<file path="src/rtl/core_pkg.sv">
// Shared core types: register address, writeback source and issue FSM encodings.
package core_pkg;

    localparam int unsigned CORE_NREG = 32;
    localparam int unsigned CORE_XLEN = 32;
    localparam int unsigned CORE_AW   = $clog2(CORE_NREG);

    typedef logic [CORE_AW-1:0] regaddr_t;

    typedef enum logic {
        WB_LD = 1'b0,
        WB_MD = 1'b1
    } wb_src_e;

    typedef enum logic {
        RUN   = 1'b0,
        DRAIN = 1'b1
    } fsm_e;

    function automatic logic [CORE_NREG-1:0] reg_onehot(input regaddr_t idx);
        logic [CORE_NREG-1:0] mask;
        mask      = {CORE_NREG{1'b0}};
        mask[idx] = 1'b1;
        return mask;
    endfunction

endpackage

</file>
<file path="src/rtl/issue_hazard_ctrl_scoreboard.sv">
// Per-register pending-write scoreboard with a write-through (bypassed) read view.
module issue_hazard_ctrl_scoreboard #(
    parameter int unsigned WIDTH = 32,
    localparam int unsigned AW   = $clog2(WIDTH)
) (
    input  logic             clk,
    input  logic             reset,
    input  logic             set_en_i,
    input  logic [AW-1:0]    set_idx_i,
    input  logic             clr_en_i,
    input  logic [AW-1:0]    clr_idx_i,
    output logic [WIDTH-1:0] pending_o,
    output logic [WIDTH-1:0] read_bypassed_o
);

    logic [WIDTH-1:0] pending_q;
    logic [WIDTH-1:0] pending_d;
    logic [WIDTH-1:0] set_mask_s;
    logic [WIDTH-1:0] clr_mask_s;

    // Decode set/clear into masks; set is applied after clear so it wins on a collision.
    always_comb begin
        set_mask_s = {WIDTH{1'b0}};
        clr_mask_s = {WIDTH{1'b0}};
        if (set_en_i) begin
            set_mask_s[set_idx_i] = 1'b1;
        end else begin
            set_mask_s = {WIDTH{1'b0}};
        end
        if (clr_en_i) begin
            clr_mask_s[clr_idx_i] = 1'b1;
        end else begin
            clr_mask_s = {WIDTH{1'b0}};
        end
        read_bypassed_o = pending_q & ~clr_mask_s;
        pending_d       = read_bypassed_o | set_mask_s;
        pending_d[0]    = 1'b0;
    end

    // Pending bit storage.
    always_ff @(posedge clk or posedge reset) begin
        if (reset) begin
            pending_q <= {WIDTH{1'b0}};
        end else begin
            pending_q <= pending_d;
        end
    end

    assign pending_o = pending_q;

endmodule

</file>
<file path="src/rtl/issue_hazard_ctrl_sva.sv">
// Protocol checks for the hazard controller: writebacks must target a pending register.
module issue_hazard_ctrl_sva #(
    parameter int unsigned NREG = 32,
    localparam int unsigned AW  = $clog2(NREG)
) (
    input logic            clk,
    input logic            reset,
    input logic            rf_we_i,
    input logic [AW-1:0]   rf_waddr_i,
    input logic [NREG-1:0] pending_i
);

    wb_to_pending_a: assert property (@(posedge clk) disable iff (reset)
        rf_we_i |-> pending_i[rf_waddr_i]);

endmodule

</file>
<file path="src/rtl/issue_hazard_ctrl.sv">
// In-order issue hazard controller: RAW/WAW stall, long-latency writeback
// arbitration onto the single RF write port, and fence drain sequencing.
module issue_hazard_ctrl
    import core_pkg::*;
#(
    parameter int unsigned NREG = 32,
    parameter int unsigned XLEN = 32
) (
    input  logic                    clk,
    input  logic                    reset,
    input  logic                    iss_valid,
    input  logic [$clog2(NREG)-1:0] iss_rs1,
    input  logic [$clog2(NREG)-1:0] iss_rs2,
    input  logic [$clog2(NREG)-1:0] iss_rd,
    input  logic                    iss_rs1_used,
    input  logic                    iss_rs2_used,
    input  logic                    iss_rd_used,
    input  logic                    iss_long,
    output logic                    iss_ready,
    input  logic                    fence_req,
    output logic                    fence_ack,
    input  logic                    ld_wb_valid,
    input  logic [$clog2(NREG)-1:0] ld_wb_rd,
    input  logic [XLEN-1:0]         ld_wb_data,
    output logic                    ld_wb_ready,
    input  logic                    md_wb_valid,
    input  logic [$clog2(NREG)-1:0] md_wb_rd,
    input  logic [XLEN-1:0]         md_wb_data,
    output logic                    md_wb_ready,
    output logic                    rf_we,
    output logic [$clog2(NREG)-1:0] rf_waddr,
    output logic [XLEN-1:0]         rf_wdata,
    output logic                    idle
);

    localparam int unsigned AW = $clog2(NREG);
    localparam logic [AW-1:0] CNT_ONE  = {{(AW-1){1'b0}}, 1'b1};
    localparam logic [AW-1:0] CNT_ZERO = {AW{1'b0}};

    logic [NREG-1:0] pending_s;
    logic [NREG-1:0] eff_s;
    logic            hazard_s;
    logic            issue_fire_s;
    logic            set_en_s;
    logic            dec_s;
    logic            ld_gnt_s;
    logic            md_gnt_s;

    logic [AW-1:0]   cnt_q,       cnt_d;
    wb_src_e         rr_last_q,   rr_last_d;
    fsm_e            state_q,     state_d;
    logic            fence_ack_q, fence_ack_d;
    logic            rf_we_q,     rf_we_d;
    logic [AW-1:0]   rf_waddr_q,  rf_waddr_d;
    logic [XLEN-1:0] rf_wdata_q,  rf_wdata_d;

    issue_hazard_ctrl_scoreboard #(
        .WIDTH (NREG)
    ) u_scoreboard (
        .clk             (clk),
        .reset           (reset),
        .set_en_i        (set_en_s),
        .set_idx_i       (iss_rd),
        .clr_en_i        (rf_we_q),
        .clr_idx_i       (rf_waddr_q),
        .pending_o       (pending_s),
        .read_bypassed_o (eff_s)
    );

    issue_hazard_ctrl_sva #(
        .NREG (NREG)
    ) u_sva (
        .clk        (clk),
        .reset      (reset),
        .rf_we_i    (rf_we_q),
        .rf_waddr_i (rf_waddr_q),
        .pending_i  (pending_s)
    );

    // Zero-cycle stall decision against the bypassed pending view.
    always_comb begin
        hazard_s     = (iss_rs1_used && eff_s[iss_rs1]) ||
                       (iss_rs2_used && eff_s[iss_rs2]) ||
                       (iss_rd_used  && eff_s[iss_rd]);
        iss_ready    = (state_q == RUN) && !hazard_s;
        issue_fire_s = iss_valid && iss_ready;
        set_en_s     = issue_fire_s && iss_long && iss_rd_used && (iss_rd != CNT_ZERO);
        // Only a real pending bit retires an op, so a stray writeback never underflows.
        dec_s        = rf_we_q && pending_s[rf_waddr_q] && (cnt_q != CNT_ZERO);
        case ({set_en_s, dec_s})
            2'b10:   cnt_d = cnt_q + CNT_ONE;
            2'b01:   cnt_d = cnt_q - CNT_ONE;
            default: cnt_d = cnt_q;
        endcase
    end

    // Round-robin writeback arbiter and next RF write port contents.
    always_comb begin
        ld_gnt_s   = ld_wb_valid && (!md_wb_valid || (rr_last_q == WB_MD));
        md_gnt_s   = md_wb_valid && (!ld_wb_valid || (rr_last_q == WB_LD));
        rr_last_d  = rr_last_q;
        rf_we_d    = ld_gnt_s || md_gnt_s;
        rf_waddr_d = rf_waddr_q;
        rf_wdata_d = rf_wdata_q;
        if (ld_wb_valid && md_wb_valid) begin
            rr_last_d = ld_gnt_s ? WB_LD : WB_MD;
        end else begin
            rr_last_d = rr_last_q;
        end
        if (ld_gnt_s) begin
            rf_waddr_d = ld_wb_rd;
            rf_wdata_d = ld_wb_data;
        end else if (md_gnt_s) begin
            rf_waddr_d = md_wb_rd;
            rf_wdata_d = md_wb_data;
        end else begin
            rf_waddr_d = rf_waddr_q;
            rf_wdata_d = rf_wdata_q;
        end
    end

    // Fence sequencing; a request held high through its own ack is not re-acknowledged,
    // and DRAIN exits on the cycle the last clear lands so the ack coincides with idle.
    always_comb begin
        state_d     = state_q;
        fence_ack_d = 1'b0;
        case (state_q)
            RUN: begin
                if (fence_req && !fence_ack_q) begin
                    if (cnt_d != CNT_ZERO) begin
                        state_d = DRAIN;
                    end else begin
                        fence_ack_d = 1'b1;
                    end
                end else begin
                    state_d = RUN;
                end
            end
            DRAIN: begin
                if (cnt_d == CNT_ZERO) begin
                    state_d     = RUN;
                    fence_ack_d = 1'b1;
                end else begin
                    state_d = DRAIN;
                end
            end
            default: begin
                state_d = RUN;
            end
        endcase
    end

    // Control and writeback port registers.
    always_ff @(posedge clk or posedge reset) begin
        if (reset) begin
            cnt_q       <= CNT_ZERO;
            rr_last_q   <= WB_MD;
            state_q     <= RUN;
            fence_ack_q <= 1'b0;
            rf_we_q     <= 1'b0;
            rf_waddr_q  <= CNT_ZERO;
            rf_wdata_q  <= {XLEN{1'b0}};
        end else begin
            cnt_q       <= cnt_d;
            rr_last_q   <= rr_last_d;
            state_q     <= state_d;
            fence_ack_q <= fence_ack_d;
            rf_we_q     <= rf_we_d;
            rf_waddr_q  <= rf_waddr_d;
            rf_wdata_q  <= rf_wdata_d;
        end
    end

    assign ld_wb_ready = ld_gnt_s;
    assign md_wb_ready = md_gnt_s;
    assign rf_we       = rf_we_q;
    assign rf_waddr    = rf_waddr_q;
    assign rf_wdata    = rf_wdata_q;
    assign fence_ack   = fence_ack_q;
    assign idle        = (cnt_q == CNT_ZERO);

endmodule
</file>
<file path="config.mk">
export PLATFORM = ihp-sg13g2
export DESIGN_NAME = issue_hazard_ctrl
export DESIGN_NICKNAME = d
export VERILOG_FILES = /design/src/rtl/core_pkg.sv /design/src/rtl/issue_hazard_ctrl_scoreboard.sv /design/src/rtl/issue_hazard_ctrl_sva.sv /design/src/rtl/issue_hazard_ctrl.sv
export SDC_FILE = /design/constraint.sdc
export NUM_CORES = 1
export LEC_CHECK = 0
export BUFFER_PORTS_ARGS = -buffer_cell sg13g2_buf_2
export CORE_MARGIN = 25
export CORE_UTILIZATION = 56
export DETAILED_ROUTE_END_ITERATION = 8
export HOLD_SLACK_MARGIN = 0.02
export PLACE_DENSITY_LB_ADDON = 0.25
export SLEW_MARGIN = 10
export SYNTH_ARGS = -nofsm -noshare
export SYNTH_HDL_FRONTEND = slang
export SYNTH_HIERARCHICAL = 1
export SYNTH_SLANG_ARGS = --single-unit
</file>
<file path="constraint.sdc">
create_clock -name clk -period 2.88 [get_ports clk]
set_input_delay 0.288 -clock clk [delete_from_list [all_inputs] [get_ports clk]]
set_output_delay 0.288 -clock clk [all_outputs]
set_load 0.05 [all_outputs]
</file>
<file path="ihp-sg13g2_excerpts/config.mk">
# Some lines of ihp-sg13g2/config.mk
# A value set with ?= is a default, which the design's own settings replace.
export DONT_USE_CELLS += \
sg13g2_lgcp_1 \
sg13g2_sighold \
sg13g2_slgcp_1 \
sg13g2_dfrbp_2
export IO_PLACER_V ?= Metal2
export IO_PLACER_H ?= Metal3
export CORE_MARGIN ?= 17.5
export PLACE_DENSITY ?= 0.65
export MIN_ROUTING_LAYER    ?= Metal2
export MAX_ROUTING_LAYER    ?= Metal5
</file>
<file path="ihp-sg13g2_excerpts/tech.lef">
# Some lines of ihp-sg13g2/lef/sg13g2_tech.lef
LAYER Metal2
  TYPE ROUTING ;
  DIRECTION VERTICAL ;
  PITCH 0.48 ;
  WIDTH 0.20 ;
END Metal2
LAYER Metal3
  TYPE ROUTING ;
  DIRECTION HORIZONTAL ;
  PITCH 0.42 ;
  WIDTH 0.20 ;
END Metal3
LAYER Metal4
  TYPE ROUTING ;
  DIRECTION VERTICAL ;
  PITCH 0.48 ;
  WIDTH 0.20 ;
END Metal4
LAYER Metal5
  TYPE ROUTING ;
  DIRECTION HORIZONTAL ;
  PITCH 0.42 ;
  WIDTH 0.20 ;
END Metal5
# Some lines of ihp-sg13g2/lef/sg13g2_stdcell.lef
SITE CoreSite
  CLASS CORE ;
  SIZE 0.48 BY 3.78 ;
END CoreSite
</file>
<file path="ihp-sg13g2_excerpts/setRC.tcl">
# Some lines of ihp-sg13g2/setRC.tcl
# Resistance in kohm and capacitance in pF, per um of wire. Final timing uses extracted values instead.
set_layer_rc -layer Metal2 -resistance 2.53519E-03 -capacitance 1.69121E-04
set_layer_rc -layer Metal3 -resistance 1.54329E-03 -capacitance 1.82832E-04
set_layer_rc -layer Metal4 -resistance 6.31424E-04 -capacitance 1.66454E-04
set_layer_rc -layer Metal5 -resistance 6.84051E-04 -capacitance 8.57431E-05
set_wire_rc -signal -resistance 2.07259E-03 -capacitance 1.73072E-04
set_wire_rc -clock -resistance 2.48603E-03 -capacitance 1.44812E-04
</file>
<file path="ihp-sg13g2_excerpts/cells.lib">
/* An excerpt, not the whole library; the values are those that the flow read. Cells: for some kinds
   of gate, the type with the most total area after synthesis of run 1. Some cells of the worst
   setup path after synthesis of run 1 are included. Delay tables are given for some arcs of that
   path, cut to the rows and columns near its slews and loads. Of an arc's conditions, only those
   that set its delay on the path are kept. Everything else is left out. */
/* ihp-sg13g2/lib/sg13g2_stdcell_typ_1p20V_25C.lib */
library (sg13g2_stdcell_typ_1p20V_25C) {
  delay_model : table_lookup;
  capacitive_load_unit (1,pf);
  leakage_power_unit : "1pW";
  time_unit : "1ns";
  voltage_unit : "1V";
  nom_temperature : 25;
  nom_voltage : 1.2;
  operating_conditions (sg13g2_stdcell_typ_1p20V_25C) {
    process : 1;
    temperature : 25;
    voltage : 1.2;
  }
  lu_table_template (TIMING_DELAY_7x7ds1) {
    variable_1 : input_net_transition;
    variable_2 : total_output_net_capacitance;
  }
  cell (sg13g2_buf_1) {
    area : 7.2576;
    pin (X) {
      direction : "output";
      function : "A";
      max_capacitance : 0.3;
      timing () {
        related_pin : "A";
        timing_sense : positive_unate;
        timing_type : combinational;
        cell_fall (TIMING_DELAY_7x7ds1) {
          index_1 ("0.0186, 0.0966, 0.174");
          index_2 ("0.001, 0.0234");
          values ( \
            "0.0526983, 0.107891", \
            "0.0854813, 0.142136", \
            "0.105421, 0.163464" \
          );
        }
      }
    }
    pin (A) {
      direction : "input";
      capacitance : 0.00226339;
      rise_capacitance : 0.00229273;
      fall_capacitance : 0.00223405;
    }
  }
  cell (sg13g2_dfrbpq_1) {
    area : 48.9888;
    cell_leakage_power : 510.516;
    pin (Q) {
      direction : "output";
      function : "IQ";
      max_capacitance : 0.3;
      timing () {
        related_pin : "CLK";
        timing_sense : non_unate;
        timing_type : rising_edge;
        cell_rise (TIMING_DELAY_7x7ds1) {
          index_1 ("0.0186, 0.0966");
          index_2 ("0.0648, 0.108");
          values ( \
            "0.336742, 0.456284", \
            "0.374646, 0.494267" \
          );
        }
      }
    }
    pin (CLK) {
      direction : "input";
      capacitance : 0.00276968;
      rise_capacitance : 0.00296935;
      fall_capacitance : 0.00253673;
    }
    pin (D) {
      direction : "input";
      capacitance : 0.00141962;
      rise_capacitance : 0.00140953;
      fall_capacitance : 0.00142972;
    }
    pin (RESET_B) {
      direction : "input";
      capacitance : 0.00508666;
      rise_capacitance : 0.00509659;
      fall_capacitance : 0.00507838;
    }
    ff (IQ,IQN) {
      clear : "RESET_B'";
      clocked_on : "CLK";
      next_state : "D";
    }
  }
  cell (sg13g2_mux4_1) {
    area : 38.1024;
    cell_leakage_power : 464.975;
    pin (X) {
      direction : "output";
      function : "(A0*(!S0*!S1))+(A1*(S0*!S1))+(A2*(!S0*S1))+(A3*(S0*S1))";
      max_capacitance : 0.3;
      timing () {
        related_pin : "A2";
        timing_sense : positive_unate;
        timing_type : combinational;
        cell_fall (TIMING_DELAY_7x7ds1) {
          index_1 ("0.0186, 0.0966");
          index_2 ("0.001, 0.0234");
          values ( \
            "0.169884, 0.250933", \
            "0.201829, 0.282889" \
          );
        }
      }
    }
    pin (A0) {
      direction : "input";
      capacitance : 0.0027824;
      rise_capacitance : 0.00282588;
      fall_capacitance : 0.00273892;
    }
    pin (A1) {
      direction : "input";
      capacitance : 0.00275974;
      rise_capacitance : 0.00280055;
      fall_capacitance : 0.00271894;
    }
    pin (A2) {
      direction : "input";
      capacitance : 0.00278105;
      rise_capacitance : 0.0028228;
      fall_capacitance : 0.0027393;
    }
    pin (A3) {
      direction : "input";
      capacitance : 0.00284281;
      rise_capacitance : 0.00288339;
      fall_capacitance : 0.00280222;
    }
    pin (S0) {
      direction : "input";
      capacitance : 0.00824878;
      rise_capacitance : 0.00983066;
      fall_capacitance : 0.0066669;
    }
    pin (S1) {
      direction : "input";
      capacitance : 0.00501805;
      rise_capacitance : 0.0050733;
      fall_capacitance : 0.0049628;
    }
  }
  cell (sg13g2_nand3b_1) {
    area : 12.7008;
    pin (Y) {
      direction : "output";
      function : "!(!A_N*B*C)";
      max_capacitance : 0.3;
      timing () {
        related_pin : "C";
        timing_sense : negative_unate;
        timing_type : combinational;
        cell_fall (TIMING_DELAY_7x7ds1) {
          index_1 ("0.0186, 0.0966");
          index_2 ("0.001, 0.0234, 0.039");
          values ( \
            "0.0602347, 0.196311, 0.289526", \
            "0.0852217, 0.226951, 0.320666" \
          );
        }
      }
    }
    pin (A_N) {
      direction : "input";
      capacitance : 0.00222256;
      rise_capacitance : 0.00225252;
      fall_capacitance : 0.00219259;
    }
    pin (B) {
      direction : "input";
      capacitance : 0.00297309;
      rise_capacitance : 0.00307879;
      fall_capacitance : 0.00286738;
    }
    pin (C) {
      direction : "input";
      capacitance : 0.00298984;
      rise_capacitance : 0.00311115;
      fall_capacitance : 0.00286853;
    }
  }
  cell (sg13g2_nor3_1) {
    area : 9.072;
    pin (Y) {
      direction : "output";
      function : "!(A+B+C)";
      max_capacitance : 0.3;
      timing () {
        related_pin : "B";
        timing_sense : negative_unate;
        timing_type : combinational;
        cell_rise (TIMING_DELAY_7x7ds1) {
          index_1 ("0.174, 0.3294");
          index_2 ("0.001, 0.0234");
          values ( \
            "0.112423, 0.325133", \
            "0.133441, 0.375226" \
          );
        }
      }
    }
    pin (A) {
      direction : "input";
      capacitance : 0.00301098;
      rise_capacitance : 0.00297013;
      fall_capacitance : 0.00305182;
    }
    pin (B) {
      direction : "input";
      capacitance : 0.00302226;
      rise_capacitance : 0.00301265;
      fall_capacitance : 0.00303188;
    }
    pin (C) {
      direction : "input";
      capacitance : 0.00289876;
      rise_capacitance : 0.00297618;
      fall_capacitance : 0.00282134;
    }
  }
  cell (sg13g2_o21ai_1) {
    area : 9.072;
    cell_leakage_power : 126.64;
    pin (Y) {
      direction : "output";
      function : "!((A1+A2)*B1)";
      max_capacitance : 0.3;
      timing () {
        related_pin : "B1";
        timing_sense : negative_unate;
        timing_type : combinational;
        when : "(!A1 * A2)";
        cell_rise (TIMING_DELAY_7x7ds1) {
          index_1 ("0.0186, 0.0966, 0.174");
          index_2 ("0.001, 0.0234, 0.039");
          values ( \
            "0.0262113, 0.103863, 0.156151", \
            "0.049992, 0.147256, 0.200681", \
            "0.0625123, 0.18345, 0.241251" \
          );
        }
      }
    }
    pin (A1) {
      direction : "input";
      capacitance : 0.00337155;
      rise_capacitance : 0.00346418;
      fall_capacitance : 0.00327892;
    }
    pin (A2) {
      direction : "input";
      capacitance : 0.0033406;
      rise_capacitance : 0.00352754;
      fall_capacitance : 0.00315366;
    }
    pin (B1) {
      direction : "input";
      capacitance : 0.00320963;
      rise_capacitance : 0.00329962;
      fall_capacitance : 0.00311964;
    }
  }
  cell (sg13g2_or4_1) {
    area : 14.5152;
    pin (X) {
      direction : "output";
      function : "(A+B+C+D)";
      max_capacitance : 0.3;
      timing () {
        related_pin : "D";
        timing_sense : positive_unate;
        timing_type : combinational;
        cell_fall (TIMING_DELAY_7x7ds1) {
          index_1 ("0.0186, 0.0966");
          index_2 ("0.001, 0.0234");
          values ( \
            "0.140717, 0.227439", \
            "0.166576, 0.253652" \
          );
        }
      }
    }
    pin (A) {
      direction : "input";
      capacitance : 0.00258785;
      rise_capacitance : 0.00260102;
      fall_capacitance : 0.00257468;
    }
    pin (B) {
      direction : "input";
      capacitance : 0.00249715;
      rise_capacitance : 0.00253225;
      fall_capacitance : 0.00246206;
    }
    pin (C) {
      direction : "input";
      capacitance : 0.00246439;
      rise_capacitance : 0.00251537;
      fall_capacitance : 0.00241342;
    }
    pin (D) {
      direction : "input";
      capacitance : 0.00238229;
      rise_capacitance : 0.00248657;
      fall_capacitance : 0.00227801;
    }
  }
}
</file>
## Word level (Yosys, flattened, before mapping)

Index checks and enable logic that the tools add are counted.

| storage, ports and cells | value |
|---|---|
| input bits | 99 |
| output and inout bits | 43 |
| register bits | 77 |

| operators by class | value |
|---|---|
| reduce and logical (&&, ||, !) cells | 31 |
| $lt $le $gt $ge | 6 |
| add/subtract/negate cells | 2 |
| multiplexer cells | 28 |
| eq/ne operators | 2 |
| bitwise logic cells | 5 |

Operator list:

| kind | number |
|---|---|
| $mux W32 | 4 |
| $and A32 B32 Y32 | 1 |
| $not A32 Y32 | 1 |
| $or A32 B32 Y32 | 1 |
| $lt A5 B6 Y1 const B | 4 |
| $bmux W1 S5 | 4 |
| $logic_and A1 B1 Y1 | 16 |
| $reduce_bool A5 Y1 | 3 |
| $mux W1 | 13 |
| $demux W1 S5 | 2 |
| $ge A5 B1 Y1 const B | 2 |
| $logic_not A5 Y1 | 2 |
| $mux W5 | 2 |
| $pmux W5 S2 | 1 |
| $add A5 B1 Y5 const B | 1 |
| $logic_or A1 B1 Y1 | 5 |
| $sub A5 B1 Y5 const B | 1 |
| $logic_not A1 Y1 | 4 |
| $pmux W1 S2 | 2 |
| $eq A2 B1 Y1 const B | 1 |
| $eq A2 B2 Y1 const B | 1 |
| $not A1 Y1 | 2 |
| $reduce_bool A2 Y1 | 1 |

## Longest topological paths before layout

Gate-level depths: netlist of run 1.

| depth | value |
|---|---|
| word-level depth | 24 |
| gate-level depth with buffers | 15 |
| depth with buffers taken out | 11 |

## By module

Netlist of run 1, hierarchy kept.

Modules (own cells, without submodules):

| module | seq. area each (µm²) | times used | cells each | area each (µm²) |
|---|---|---|---|---|
| issue_hazard_ctrl | 2253.5 | 1 | 383 | 6731.3 |
| issue_hazard_ctrl_scoreboard | 1518.7 | 1 | 197 | 3030.0 |

## Worst setup path before layout of run 1

OpenSTA, ideal clock, no wires.

| timing path | value |
|---|---|
| kind | flip-flop to flip-flop |
| from | register rf_waddr_q[2], in the netlist rf_waddr[2] |
| to | register u_scoreboard.pending_q[5], in the netlist u_scoreboard/pending_o[5] |
| path slack | 545 ps |
| arrival | 2208 ps |
| data required time | 2753 ps |
| period minus slack after synthesis | 2335 ps |
| cell stages (with the launch flop) | 15 |
| path buffers | 3 |
| cells stage by stage | dfrbpq_1 -> buf_8 -> nand3_1 -> nor3_1 -> nor2_1 -> mux4_1 -> mux4_1 -> nand3_1 -> nand4_1 -> nor4_2 -> buf_8 -> nand3b_1 -> buf_1 -> or4_1 -> o21ai_1 |

| on the way | value |
|---|---|
| word-level cells in the longest chain between the ends | 20 |
| elaborated cells on any way between the ends | 27 |

Ends and longest elaborated chain:

| what | line | RTL |
|---|---|---|
| start: declaration | issue_hazard_ctrl.sv:54 | `logic [AW-1:0] rf_waddr_q, rf_waddr_d;` |
| start signal: assignment | issue_hazard_ctrl.sv:169 | `rf_waddr_q <= rf_waddr_d;` |
| $lt A5 B6 Y1 (implied by the code) or $ge A5 B1 Y1 (tied branches) | issue_hazard_ctrl_scoreboard.sv:31 | `clr_mask_s[clr_idx_i] = 1'b1;` |
| $logic_and A1 B1 Y1 (implied by the code) | issue_hazard_ctrl_scoreboard.sv:31 |  |
| $mux W1 (implied by the code) | issue_hazard_ctrl_scoreboard.sv:31 |  |
| $demux W1 S5 * | issue_hazard_ctrl_scoreboard.sv:31 |  |
| $mux W32 * | issue_hazard_ctrl_scoreboard.sv:30 | `if (clr_en_i) begin` |
| $not A32 Y32 * | issue_hazard_ctrl_scoreboard.sv:35 | `read_bypassed_o = pending_q & ~clr_mask_s;` |
| $and A32 B32 Y32 * | issue_hazard_ctrl_scoreboard.sv:35 |  |
| named net eff_s[28] | issue_hazard_ctrl.sv:41 | `logic [NREG-1:0] eff_s;` |
| [5 not listed] | -- |  |
| $logic_not A1 Y1 * | issue_hazard_ctrl.sv:85 | `iss_ready = (state_q == RUN) && !hazard_s;` |
| $logic_and A1 B1 Y1 * | issue_hazard_ctrl.sv:85 |  |
| $logic_and A1 B1 Y1 * | issue_hazard_ctrl.sv:86 | `issue_fire_s = iss_valid && iss_ready;` |
| $logic_and A1 B1 Y1 * (3 in a row) | issue_hazard_ctrl.sv:87 | `set_en_s = issue_fire_s && iss_long && iss_rd_used && (iss_rd != CNT_ZERO);` |
| named net set_en_s | issue_hazard_ctrl.sv:44 | `logic set_en_s;` |
| $mux W32 * | issue_hazard_ctrl_scoreboard.sv:25 | `if (set_en_i) begin` |
| $or A32 B32 Y32 * | issue_hazard_ctrl_scoreboard.sv:36 | `pending_d = read_bypassed_o \| set_mask_s;` |
| named net u_scoreboard.pending_d[5] | issue_hazard_ctrl_scoreboard.sv:17 | `logic [WIDTH-1:0] pending_d;` |
| end signal: assignment | issue_hazard_ctrl_scoreboard.sv:43 | `pending_q <= {WIDTH{1'b0}};` |
| end signal: assignment | issue_hazard_ctrl_scoreboard.sv:45 | `pending_q <= pending_d;` |
| end: declaration | issue_hazard_ctrl_scoreboard.sv:16 | `logic [WIDTH-1:0] pending_q;` |

The timed path passes the listed nets; every way through them passes the cells marked *. The select of a mux whose other input is x is not followed.
A chain may end at the register's enable or synchronous reset.

## Worst setup path after layout of run 1

| timing path | value |
|---|---|
| from | register rf_waddr_q[4], in the netlist rf_waddr[4] |
| to | register u_scoreboard.pending_q[18], in the netlist u_scoreboard/pending_o[18] |

| on the way | value |
|---|---|
| word-level cells in the longest chain between the ends | 20 |
| elaborated cells on any way between the ends | 27 |

Ends and longest elaborated chain:

| what | line | RTL |
|---|---|---|
| $lt A5 B6 Y1 (implied by the code) or $ge A5 B1 Y1 (tied branches) | issue_hazard_ctrl_scoreboard.sv:31 |  |
| $logic_and A1 B1 Y1 (implied by the code) | issue_hazard_ctrl_scoreboard.sv:31 |  |
| $mux W1 (implied by the code) | issue_hazard_ctrl_scoreboard.sv:31 |  |
| $demux W1 S5 * | issue_hazard_ctrl_scoreboard.sv:31 |  |
| $mux W32 * | issue_hazard_ctrl_scoreboard.sv:30 |  |
| $not A32 Y32 * | issue_hazard_ctrl_scoreboard.sv:35 |  |
| $and A32 B32 Y32 * | issue_hazard_ctrl_scoreboard.sv:35 |  |
| named net eff_s[19] | issue_hazard_ctrl.sv:41 |  |
| [4 not listed] | -- |  |
| $logic_or A1 B1 Y1 * | issue_hazard_ctrl.sv:83 | `(iss_rs2_used && eff_s[iss_rs2]) \|\|` |
| $logic_not A1 Y1 * | issue_hazard_ctrl.sv:85 |  |
| $logic_and A1 B1 Y1 * | issue_hazard_ctrl.sv:85 |  |
| $logic_and A1 B1 Y1 * | issue_hazard_ctrl.sv:86 |  |
| $logic_and A1 B1 Y1 * (3 in a row) | issue_hazard_ctrl.sv:87 |  |
| $mux W32 * | issue_hazard_ctrl_scoreboard.sv:25 |  |
| $or A32 B32 Y32 * | issue_hazard_ctrl_scoreboard.sv:36 |  |
| named net u_scoreboard.pending_d[18] | issue_hazard_ctrl_scoreboard.sv:17 |  |

Marks and branches as above.

## Use of the excerpt's cells after synthesis of run 1

Instances and area:

| cell type | number | area (µm²) |
|---|---|---|
| dfrbpq_1 | 77 | 3772.1 |
| mux4_1 | 36 | 1371.7 |
| o21ai_1 | 121 | 1097.7 |
| buf_1 | 32 | 232.2 |
| nand3b_1 | 14 | 177.8 |
| nor3_1 | 13 | 117.9 |
| or4_1 | 1 | 14.5 |
| other types (31) | 286 | 2977.3 |
| total | 580 | 9761.3 |

## Worst setup path after synthesis of run 1, arc by arc

OpenSTA, ideal clock, no wires.

| start of the path | value |
|---|---|
| kind | flip-flop to flip-flop |
| clock arrival at the launching flip-flop | 0.0000 ns |

Arcs:

| cell type | timing arc | edges | input slew (ns) | load (pF) | arc delay (ns) |
|---|---|---|---|---|---|
| dfrbpq_1 | CLK to Q | rise to rise | 0.0000 | 0.0841 | 0.3811 |
| buf_8 | A to X | rise to rise | 0.3464 | 0.0316 | 0.1698 |
| nand3_1 | C to Y | rise to fall | 0.0436 | 0.0129 | 0.1381 |
| nor3_1 | B to Y | fall to rise | 0.1770 | 0.0065 | 0.1654 |
| nor2_1 | B to Y | rise to fall | 0.1352 | 0.0082 | 0.0772 |
| mux4_1 | A2 to X | fall to fall | 0.0540 | 0.0027 | 0.1907 |
| mux4_1 | A2 to X | fall to fall | 0.0377 | 0.0029 | 0.1844 |
| nand3_1 | C to Y | fall to rise | 0.0381 | 0.0031 | 0.0455 |
| nand4_1 | C to Y | rise to fall | 0.0363 | 0.0088 | 0.1470 |
| nor4_2 | B to Y | fall to rise | 0.1327 | 0.0087 | 0.1863 |
| buf_8 | A to X | rise to rise | 0.1409 | 0.0420 | 0.1243 |
| nand3b_1 | C to Y | rise to fall | 0.0394 | 0.0022 | 0.0745 |
| buf_1 | A to X | fall to fall | 0.0478 | 0.0229 | 0.1196 |
| or4_1 | D to X | fall to fall | 0.0787 | 0.0031 | 0.1689 |
| o21ai_1 | B1 to Y | fall to rise | 0.0425 | 0.0014 | 0.0350 |

| at the end point | value |
|---|---|
| arrival | 2.2076 ns |
| data required time | 2.7530 ns |
| path slack | 0.5453 ns |

==> run summary, run 1 <==
Metal3 WL: 10300 um
row count: 34
CP delay by family, top: simple AND/OR/NAND/NOR gates
Worst EP arrival: 2840 ps
Final Hold Fails: 0
via-per-instance ratio: 6.83
post-route ant nets: 0
initial antenna violation count: 0
gr ovfl total: 0
Worst Tran Pin Value: 347 ps
R2R Setup Slk: 230 ps
Fmax: 378 MHz
total power: 0.00444 W
synth unique cells: 38
FF+latch count, synth: 77
most common cell after layout, fill and taps aside: buf_2
Req. time, crit path: 3070 ps
share of cells above drive strength 1: 23.5%
vias in the first global route: 5196
Avg Inst Size Synth: 16.8 um2
CP Buf/Inv Count: 2
CP max-delay cell: nor4_2
most frequent cells in the layout: buf_2 (144), o21ai_1 (121), dfrbpq_1 (77)
TritonCTS clock tree: built
hpwl dp: 19800 um
initial DRC count: 443
pins over their fanout limit: 1
cell taking the most area after synthesis: dfrbpq_1
detailed-routing wirelength on Metal2: 12400 um
area taken by multi-input logic gates: 0.00514 mm2
status: finished with violations
RSZ-0062 raised after global routing: false
min-delay worst type: in -> reg
Synth top area share: 38.6%
critical path startpoint category: register
synth top area cells: dfrbpq_1 (39%), mux4_1 (14%), o21ai_1 (11%)
Fillers: 833
Worst setup EP type: register
Metal4 wire length: 1330 um
failing checks: fanout limit
max layer used: Metal5
antenna diode count: 0
Die Span Y: 182 um
Final Slew Violations: 0
Tmin final: 2650 ps
post-route design area: 0.0113 mm2
Final nets: 855
non-filler cells, final: 757
Placeable Area: 0.0169 mm2
register area: 0.00377 mm2
Max stage delay on crit path: 280 ps
IO Pins: 142
Clock Latency Late Sink: 330 ps
All-Layer GR Usage: 9.57%
Root Buffer: buf_4
htree depth: 4
sequential area share after synthesis: 38.6%
Routed WL: 24000 um
Initial Util: 57.8%
Ys Warns: 4
Reg clk slew, reported paths: 40 ps
First-pass DRT Iterations: 5
tap cells: 0
clock sink count: 77
DRC viols: 0
final clock skew: 9.72 ps
GPL Wtd Cong: 0.573
global-route wire length before repair: 36200 um
largest net degree at the start of global routing: 17
Syn Inst Count: 580
cts bufs inserted: 17
buffer depth of the longest clock path: 2
layout overhead on the synthesized area: 16.0%
Max-Cap Viols: 0
Max transition margin: 86.1%
die width: 182 um
Final setup viols: 0
Total Neg Setup Slack: 0 ps
Crit Path Max Fanout: 8
full die area: 0.0331 mm2
Cells after DPL: 736
Critical Path, Cell by Cell: buf_1 > nand2b_1 > nor3_1 > nor2_1 > mux4_1 > mux4_1 > nand3_1 > nand4_1 > nor4_2 > nor2b_2 > buf_1 > nand4_1 > o21ai_1
port bufs: 141
VDD IR-drop max: 6.00 mV
Leakage: 422 nW
DR WL/cell: 31.7 um
Post-Syn Area: 0.00976 mm2
Placed Instance Area: 0.0109 mm2
routed vias: 5169
Post-CTS Hold Buffers: 0
worst setup path class: reg -> reg
Final period util: 91.9%
P per Cell Area: 392 mW/mm2
==> kinds of logic after synthesis <==
group                  after synthesis  share of synthesized area (%)
flip-flops                          77                           38.6
AO/OA/AOI/OAI                      167                           17.1
XOR/XNOR                             6                          0.892
multiplexers                        44                           15.6
AND/OR/NAND/NOR                    194                           19.1
buffers and inverters               91                           8.66
other                                1                         0.0744
==> metal layers <==
layer | track usage [%] | vias to the layer above
Metal1 | - | 2534
Metal2 | 24.7 | 2395
Metal3 | 14.6 | 234
Metal4 | 0.121 | 6
Metal5 | 0 | -
==> sequential cells by signal, summed over array words and instances (netlist names) <==
| register | flops |
|---|---|
| rf_wdata | 32 |
| u_scoreboard/pending_o | 31 |
| cnt_q | 5 |
| rf_waddr | 5 |
| fence_ack | 1 |
| rf_we | 1 |
| rr_last_q | 1 |
| state_q | 1 |
==> area by class of cell <==
type                       count  area share (%)
inverter                      40            1.94
multi-input combinational    411            45.4
clock buffer                  17            3.46
sequential                    77            33.3
clock inverter                 3           0.144
tie                            2           0.128
timing repair buffer         207            15.6
==> path summary, 6_finish.rpt <==
check,start,endpoint,depth (start not counted)
max,rf_waddr[4],u_scoreboard/pending_o[18],13
min,ld_wb_data[18],rf_wdata[18],2
max reg2reg,rf_waddr[4],u_scoreboard/pending_o[18],13
min reg2reg,cnt_q[4],cnt_q[4],1
max in group asynchronous,reset,fence_ack,5
min in group asynchronous,reset,rf_waddr[1],2
==> synth_stat cells (all sizes together) <==
cell    count
nand3      49
and3        1
nand2      13
nor4        7
or4         1
buf        51
inv        40
or3         2
nor3       16
tielo       1
nor2       21
nand2b     43
a22oi       4
and4        1
mux2        8
a21oi       3
nand4      12
xnor2       6
nand3b     14
nor2b       6
a21o       39
or2         4
o21ai     121
mux4       36
and2        4
dfrbpq     77
==> stage by stage <==
step	worst slack [ps]	utilization [%]	hold WS (ps)
3_3_place_gp	241	64.5	289
6_report	233	67.0	135
4_1_cts	127	66.9	123
2_1_floorplan	545	-	271
3_5_place_dp	143	64.5	294
5_1_grt	47.2	67.0	102
==> power by group <==
| group | switching (W) | internal, W |
|---|---|---|
| registers | 0.000182 | 0.00195 |
| clock network | 0.000291 | 0.000421 |
| logic | 0.000927 | 0.000667 |
| total | 0.00140 | 0.00304 |
==> what timing repair did <==
| action | CTS | global route |
|---|---|---|
| setup buffers | 0 | 1 |
| setup endpoints to repair | 0 | 13 |
| resized for setup | 0 | 1 |
(Power assumes the default switching activity.)
==> inputs of run 2 (changes only) <==
--- a/config.mk
+++ b/config.mk
@@ -10,7 +10,7 @@
 export CORE_UTILIZATION = 56
 export DETAILED_ROUTE_END_ITERATION = 8
 export HOLD_SLACK_MARGIN = 0.02
-export PLACE_DENSITY_LB_ADDON = 0.25
+export PLACE_DENSITY = 0.95
 export SLEW_MARGIN = 10
 export SYNTH_ARGS = -nofsm -noshare
 export SYNTH_HDL_FRONTEND = slang
==> run summary, run 2 (same netlist as run 1, synthesis figures left out) <==
status: finished with violations
failing checks: fanout limit
layout overhead on the synthesized area: 16.2%
Total Neg Setup Slack: 0 ps
Initial Util: 57.8%
full die area: 0.0331 mm2
Clock Latency Late Sink: 340 ps
cts bufs inserted: 17
Req. time, crit path: 3070 ps
Final nets: 857
final clock skew: 7.91 ps
post-route ant nets: 0
Pint: 0.00303 W
final hold slack: 136 ps
Metal4 wire length: 2530 um
Post-CTS Hold Buffers: 0
Metal3 WL: 10100 um
CP Buf/Inv Count: 3
share of cells above drive strength 1: 23.5%
tap cells: 0
Crit. path cell count: 13
worst setup path class: reg -> reg
initial antenna violation count: 0
Routed WL: 25300 um
Worst Tran Pin Value: 393 ps
GPL Wtd Cong: 0.594
vias in the first global route: 5338
P per Cell Area: 392 mW/mm2
Clock Power Share: 16.1%
Critical Path, Cell by Cell: buf_1 > nand3b_1 > o21ai_1 > inv_1 > mux4_1 > mux4_1 > nand3_1 > nand4_1 > nor4_2 > buf_2 > and3_1 > nand3_1 > o21ai_1
gr ovfl total: 0
antenna diode count: 0
Final Slew Violations: 0
detailed-routing wirelength on Metal2: 12600 um
switching part of the total: 31.8%
buffer depth of the longest clock path: 2
clock sink count: 77
Cells after DPL: 738
Root Buffer: buf_4
initial DRC count: 584
Crit Path Max Fanout: 8
DR WL/cell: 33.4 um
total power: 0.00445 W
reg2reg path depth: 13
Max stage delay on crit path: 260 ps
IO Pins: 142
Final setup viols: 0
via-per-instance ratio: 7.21
row count: 34
TritonCTS clock tree: built
Hold Path Depth: 2
critical path startpoint category: register
largest net degree at the start of global routing: 17
most frequent cells in the layout: buf_2 (143), o21ai_1 (121), dfrbpq_1 (77)
Worst EP arrival: 2870 ps
Psw: 0.00141 W
DRC viols: 0
routed vias: 5471
Comb pwr share: 35.8%
port bufs: 141
max FFs per register: 32
global-route wire length before repair: 38500 um
hpwl dp: 20700 um
Final Hold Fails: 0
Max-Cap Viols: 0
Die Span Y: 182 um
die width: 182 um
Reg clk slew, reported paths: 40 ps
Leakage: 432 nW
htree depth: 4
pins over their fanout limit: 1
most common cell after layout, fill and taps aside: buf_2
min-delay worst type: in -> reg
Tmin final: 2680 ps
Max transition margin: 84.3%
Seq pwr share: 48.1%
Worst setup EP type: register
VDD IR-drop max: 6.23 mV
First-pass DRT Iterations: 4
Placeable Area: 0.0169 mm2
non-filler cells, final: 759
RSZ-0062 raised after global routing: false
All-Layer GR Usage: 10.2%
Final period util: 92.9%
CP max-delay cell: nand3b_1
CP delay by family, top: simple AND/OR/NAND/NOR gates
Fmax: 374 MHz
## run 2: cell types whose count changed in the layout (fill, tap and decap cells not counted), sizes merged
cell  previous run  this run
buf            224       226
## run 2: timing repair
item / CTS / global route
setup endpoints to repair: 0 / 20
endpoints found under the hold margin: 0 / 0
setup buffers: 0 / 1
gates resized for setup: 0 / 3
## run 2: per-stage QoR
step                      setup slack [ps]  cell area [um2]  util, %
after floorplan                        545             9770        -
after global placement                 273            10900     64.5
after detailed placement               136            10900     64.5
after CTS                              111            11300     67.0
after global routing                  11.2            11300     67.1
final                                  203            11300     67.1
## run 2: metal layers
layer	up-vias	track usage (%)	part of all wire, %
Metal5	-	0.0844	0.36
Metal4	11	0.804	10
Metal3	385	14.4	40
Metal2	2530	27.1	50
Metal1	2545	-	-
## run 2: final timing paths
kind,start,to,slack [ps]
worst max-delay path,rf_waddr[4],u_scoreboard/pending_o[7],200
worst min-delay path,ld_wb_data[29],rf_wdata[29],140
worst max register to register,rf_waddr[4],u_scoreboard/pending_o[7],200
worst min register to register,cnt_q[4],cnt_q[4],300
max in group asynchronous,reset,cnt_q[0],2070
min in group asynchronous,reset,u_scoreboard/pending_o[9],260
## run 2: cell type report
cell class,count,area (um2)
Timing Repair Buffer,209,1780
Clock buffer,17,392
Sequential cell,77,3770
Inverter,40,220
Tie cell,2,14.5
Clock inverter,3,16.3
Fill cell,770,5560
Multi-Input combinational cell,411,5150
## run 2: power by group through the flow
stage / registers (W) / clock network, W / logic, W
after floorplan: 0.00226 / 0 / 0.000998
after global placement: 0.00213 / 0 / 0.00150
after detailed placement: 0.00215 / 0 / 0.00156
after CTS: 0.00213 / 0.000722 / 0.00157
after global routing: 0.00217 / 0.000763 / 0.00171
final: 0.00214 / 0.000718 / 0.00159
==> inputs of run 3 (changes only) <==
--- a/config.mk
+++ b/config.mk
@@ -11,6 +11,8 @@
 export DETAILED_ROUTE_END_ITERATION = 8
 export HOLD_SLACK_MARGIN = 0.02
 export PLACE_DENSITY = 0.95
+export REMOVE_ABC_BUFFERS = 1
+export SKIP_CTS_REPAIR_TIMING = 1
 export SLEW_MARGIN = 10
 export SYNTH_ARGS = -nofsm -noshare
 export SYNTH_HDL_FRONTEND = slang
==> run summary, run 3 (same netlist as run 1, synthesis figures left out) <==
row count: 34
die width: 182 um
DRC viols: 0
worst setup path class: reg -> reg
final core occ: 67.3%
tap cells: 0
Crit Path Max Fanout: 7
pins over their fanout limit: 1
via-per-instance ratio: 7.23
hpwl dp: 21100 um
Final setup viols: 0
Fmax: 371 MHz
largest net degree at the start of global routing: 17
min-delay worst type: in -> reg
port bufs: 141
worst setup margin: 187 ps
buffer depth of the longest clock path: 2
Die Span Y: 182 um
Final period util: 93.5%
IO Pins: 142
initial DRC count: 542
layout overhead on the synthesized area: 16.5%
pre-CTS setup slack: 131 ps
gr ovfl total: 0
htree depth: 4
Worst EP arrival: 2870 ps
Max-Cap Viols: 0
All-Layer GR Usage: 10.4%
full die area: 0.0331 mm2
Tmin final: 2690 ps
Initial Util: 57.8%
Hold Path Depth: 2
initial antenna violation count: 0
most frequent cells in the layout: buf_2 (142), o21ai_1 (121), dfrbpq_1 (77)
Final Slew Violations: 0
Placeable Area: 0.0169 mm2
Leakage: 428 nW
Clock Latency Late Sink: 340 ps
clock sink count: 77
Req. time, crit path: 3060 ps
Final nets: 862
max FFs per register: 32
global-route wire length before repair: 39100 um
final clock skew: 7.64 ps
routed vias: 5526
VDD IR-drop max: 5.94 mV
Worst setup EP type: register
critical path startpoint category: register
Final Hold Fails: 0
Reg clk slew, reported paths: 40 ps
DR WL/cell: 33.6 um
First-pass DRT Iterations: 5
status: finished with violations
GPL Wtd Cong: 0.647
share of cells above drive strength 1: 23.0%
cts bufs inserted: 17
most common cell after layout, fill and taps aside: buf_2
reg2reg path depth: 13
Routed WL: 25700 um
post-route ant nets: 0
TritonCTS clock tree: built
P per Cell Area: 393 mW/mm2
Max transition margin: 85.8%
Root Buffer: buf_4
Worst Tran Pin Value: 355 ps
failing checks: fanout limit
Fillers: 779
antenna diode count: 0
vias in the first global route: 5473
## run 3: changes by cell type in the layout (fill, tap and decap cells not counted)
cell,change
nor3_1,+1
buf_1,+6
nor3_2,-1
buf_2,-1
## run 3: layout make-up
type	count	area, um2	share of cell area, %
Multi-Input combinational cell	411	5140	45.2
Timing Repair Buffer	214	1820	16.0
Clock buffer	17	392	3.45
Tie cell	2	14.5	0.128
Sequential cell	77	3770	33.2
Inverter	40	220	1.93
Clock inverter	3	16.3	0.144
## run 3: stage by stage
step,TNS [ps],power (W),hold WS [ps],cells,cell area (um2)
after global routing,-29.7,0.00466,97.1,764,11400
after detailed placement,0,0.00372,288,740,10900
after CTS,0,0.00444,117,760,11300
final,0,0.00447,132,764,11400
after global placement,0,0.00362,284,740,10900
after floorplan,-359,0.00317,271,530,9140
## run 3: critical path, cell delays in order (launching register included)
cell	delay [ps]
dfrbpq_1	250
buf_1	200
nand3b_1	220
o21ai_1	220
inv_1	120
mux4_1	200
mux4_1	190
nand3_1	50
nand4_1	160
nor4_2	210
nor2b_2	240
buf_1	180
nand4_1	170
o21ai_1	110
## run 3: layer usage
metal   part of all wire (%)  wire length (um)  vias to the layer above  GRT usage, %
Metal1                     -                 -                     2554             -
Metal2                    49             12500                     2586          27.0
Metal3                    43             11000                      378          15.5
Metal4                   8.7              2240                        8         0.563
Metal5                  0.12                31                        -             0
## run 3: final timing paths
| kind | startpoint | to | slack, ps |
|---|---|---|---|
| min | ld_wb_data[4] | rf_wdata[4] | 130 |
| max in group asynchronous | reset | rf_wdata[0] | 2050 |
| max | rf_waddr[4] | u_scoreboard/pending_o[16] | 190 |
| min in group asynchronous | reset | u_scoreboard/pending_o[8] | 240 |
| max reg2reg | rf_waddr[4] | u_scoreboard/pending_o[16] | 190 |
| min reg2reg | cnt_q[4] | cnt_q[4] | 300 |
## run 3: power by group
group | total [W] | switching, W | internal [W]
clock | 0.000714 | 0.000292 | 0.000422
combinational | 0.00163 | 0.000961 | 0.000670
sequential | 0.00212 | 0.000177 | 0.00195
total | 0.00447 | 0.00143 | 0.00304
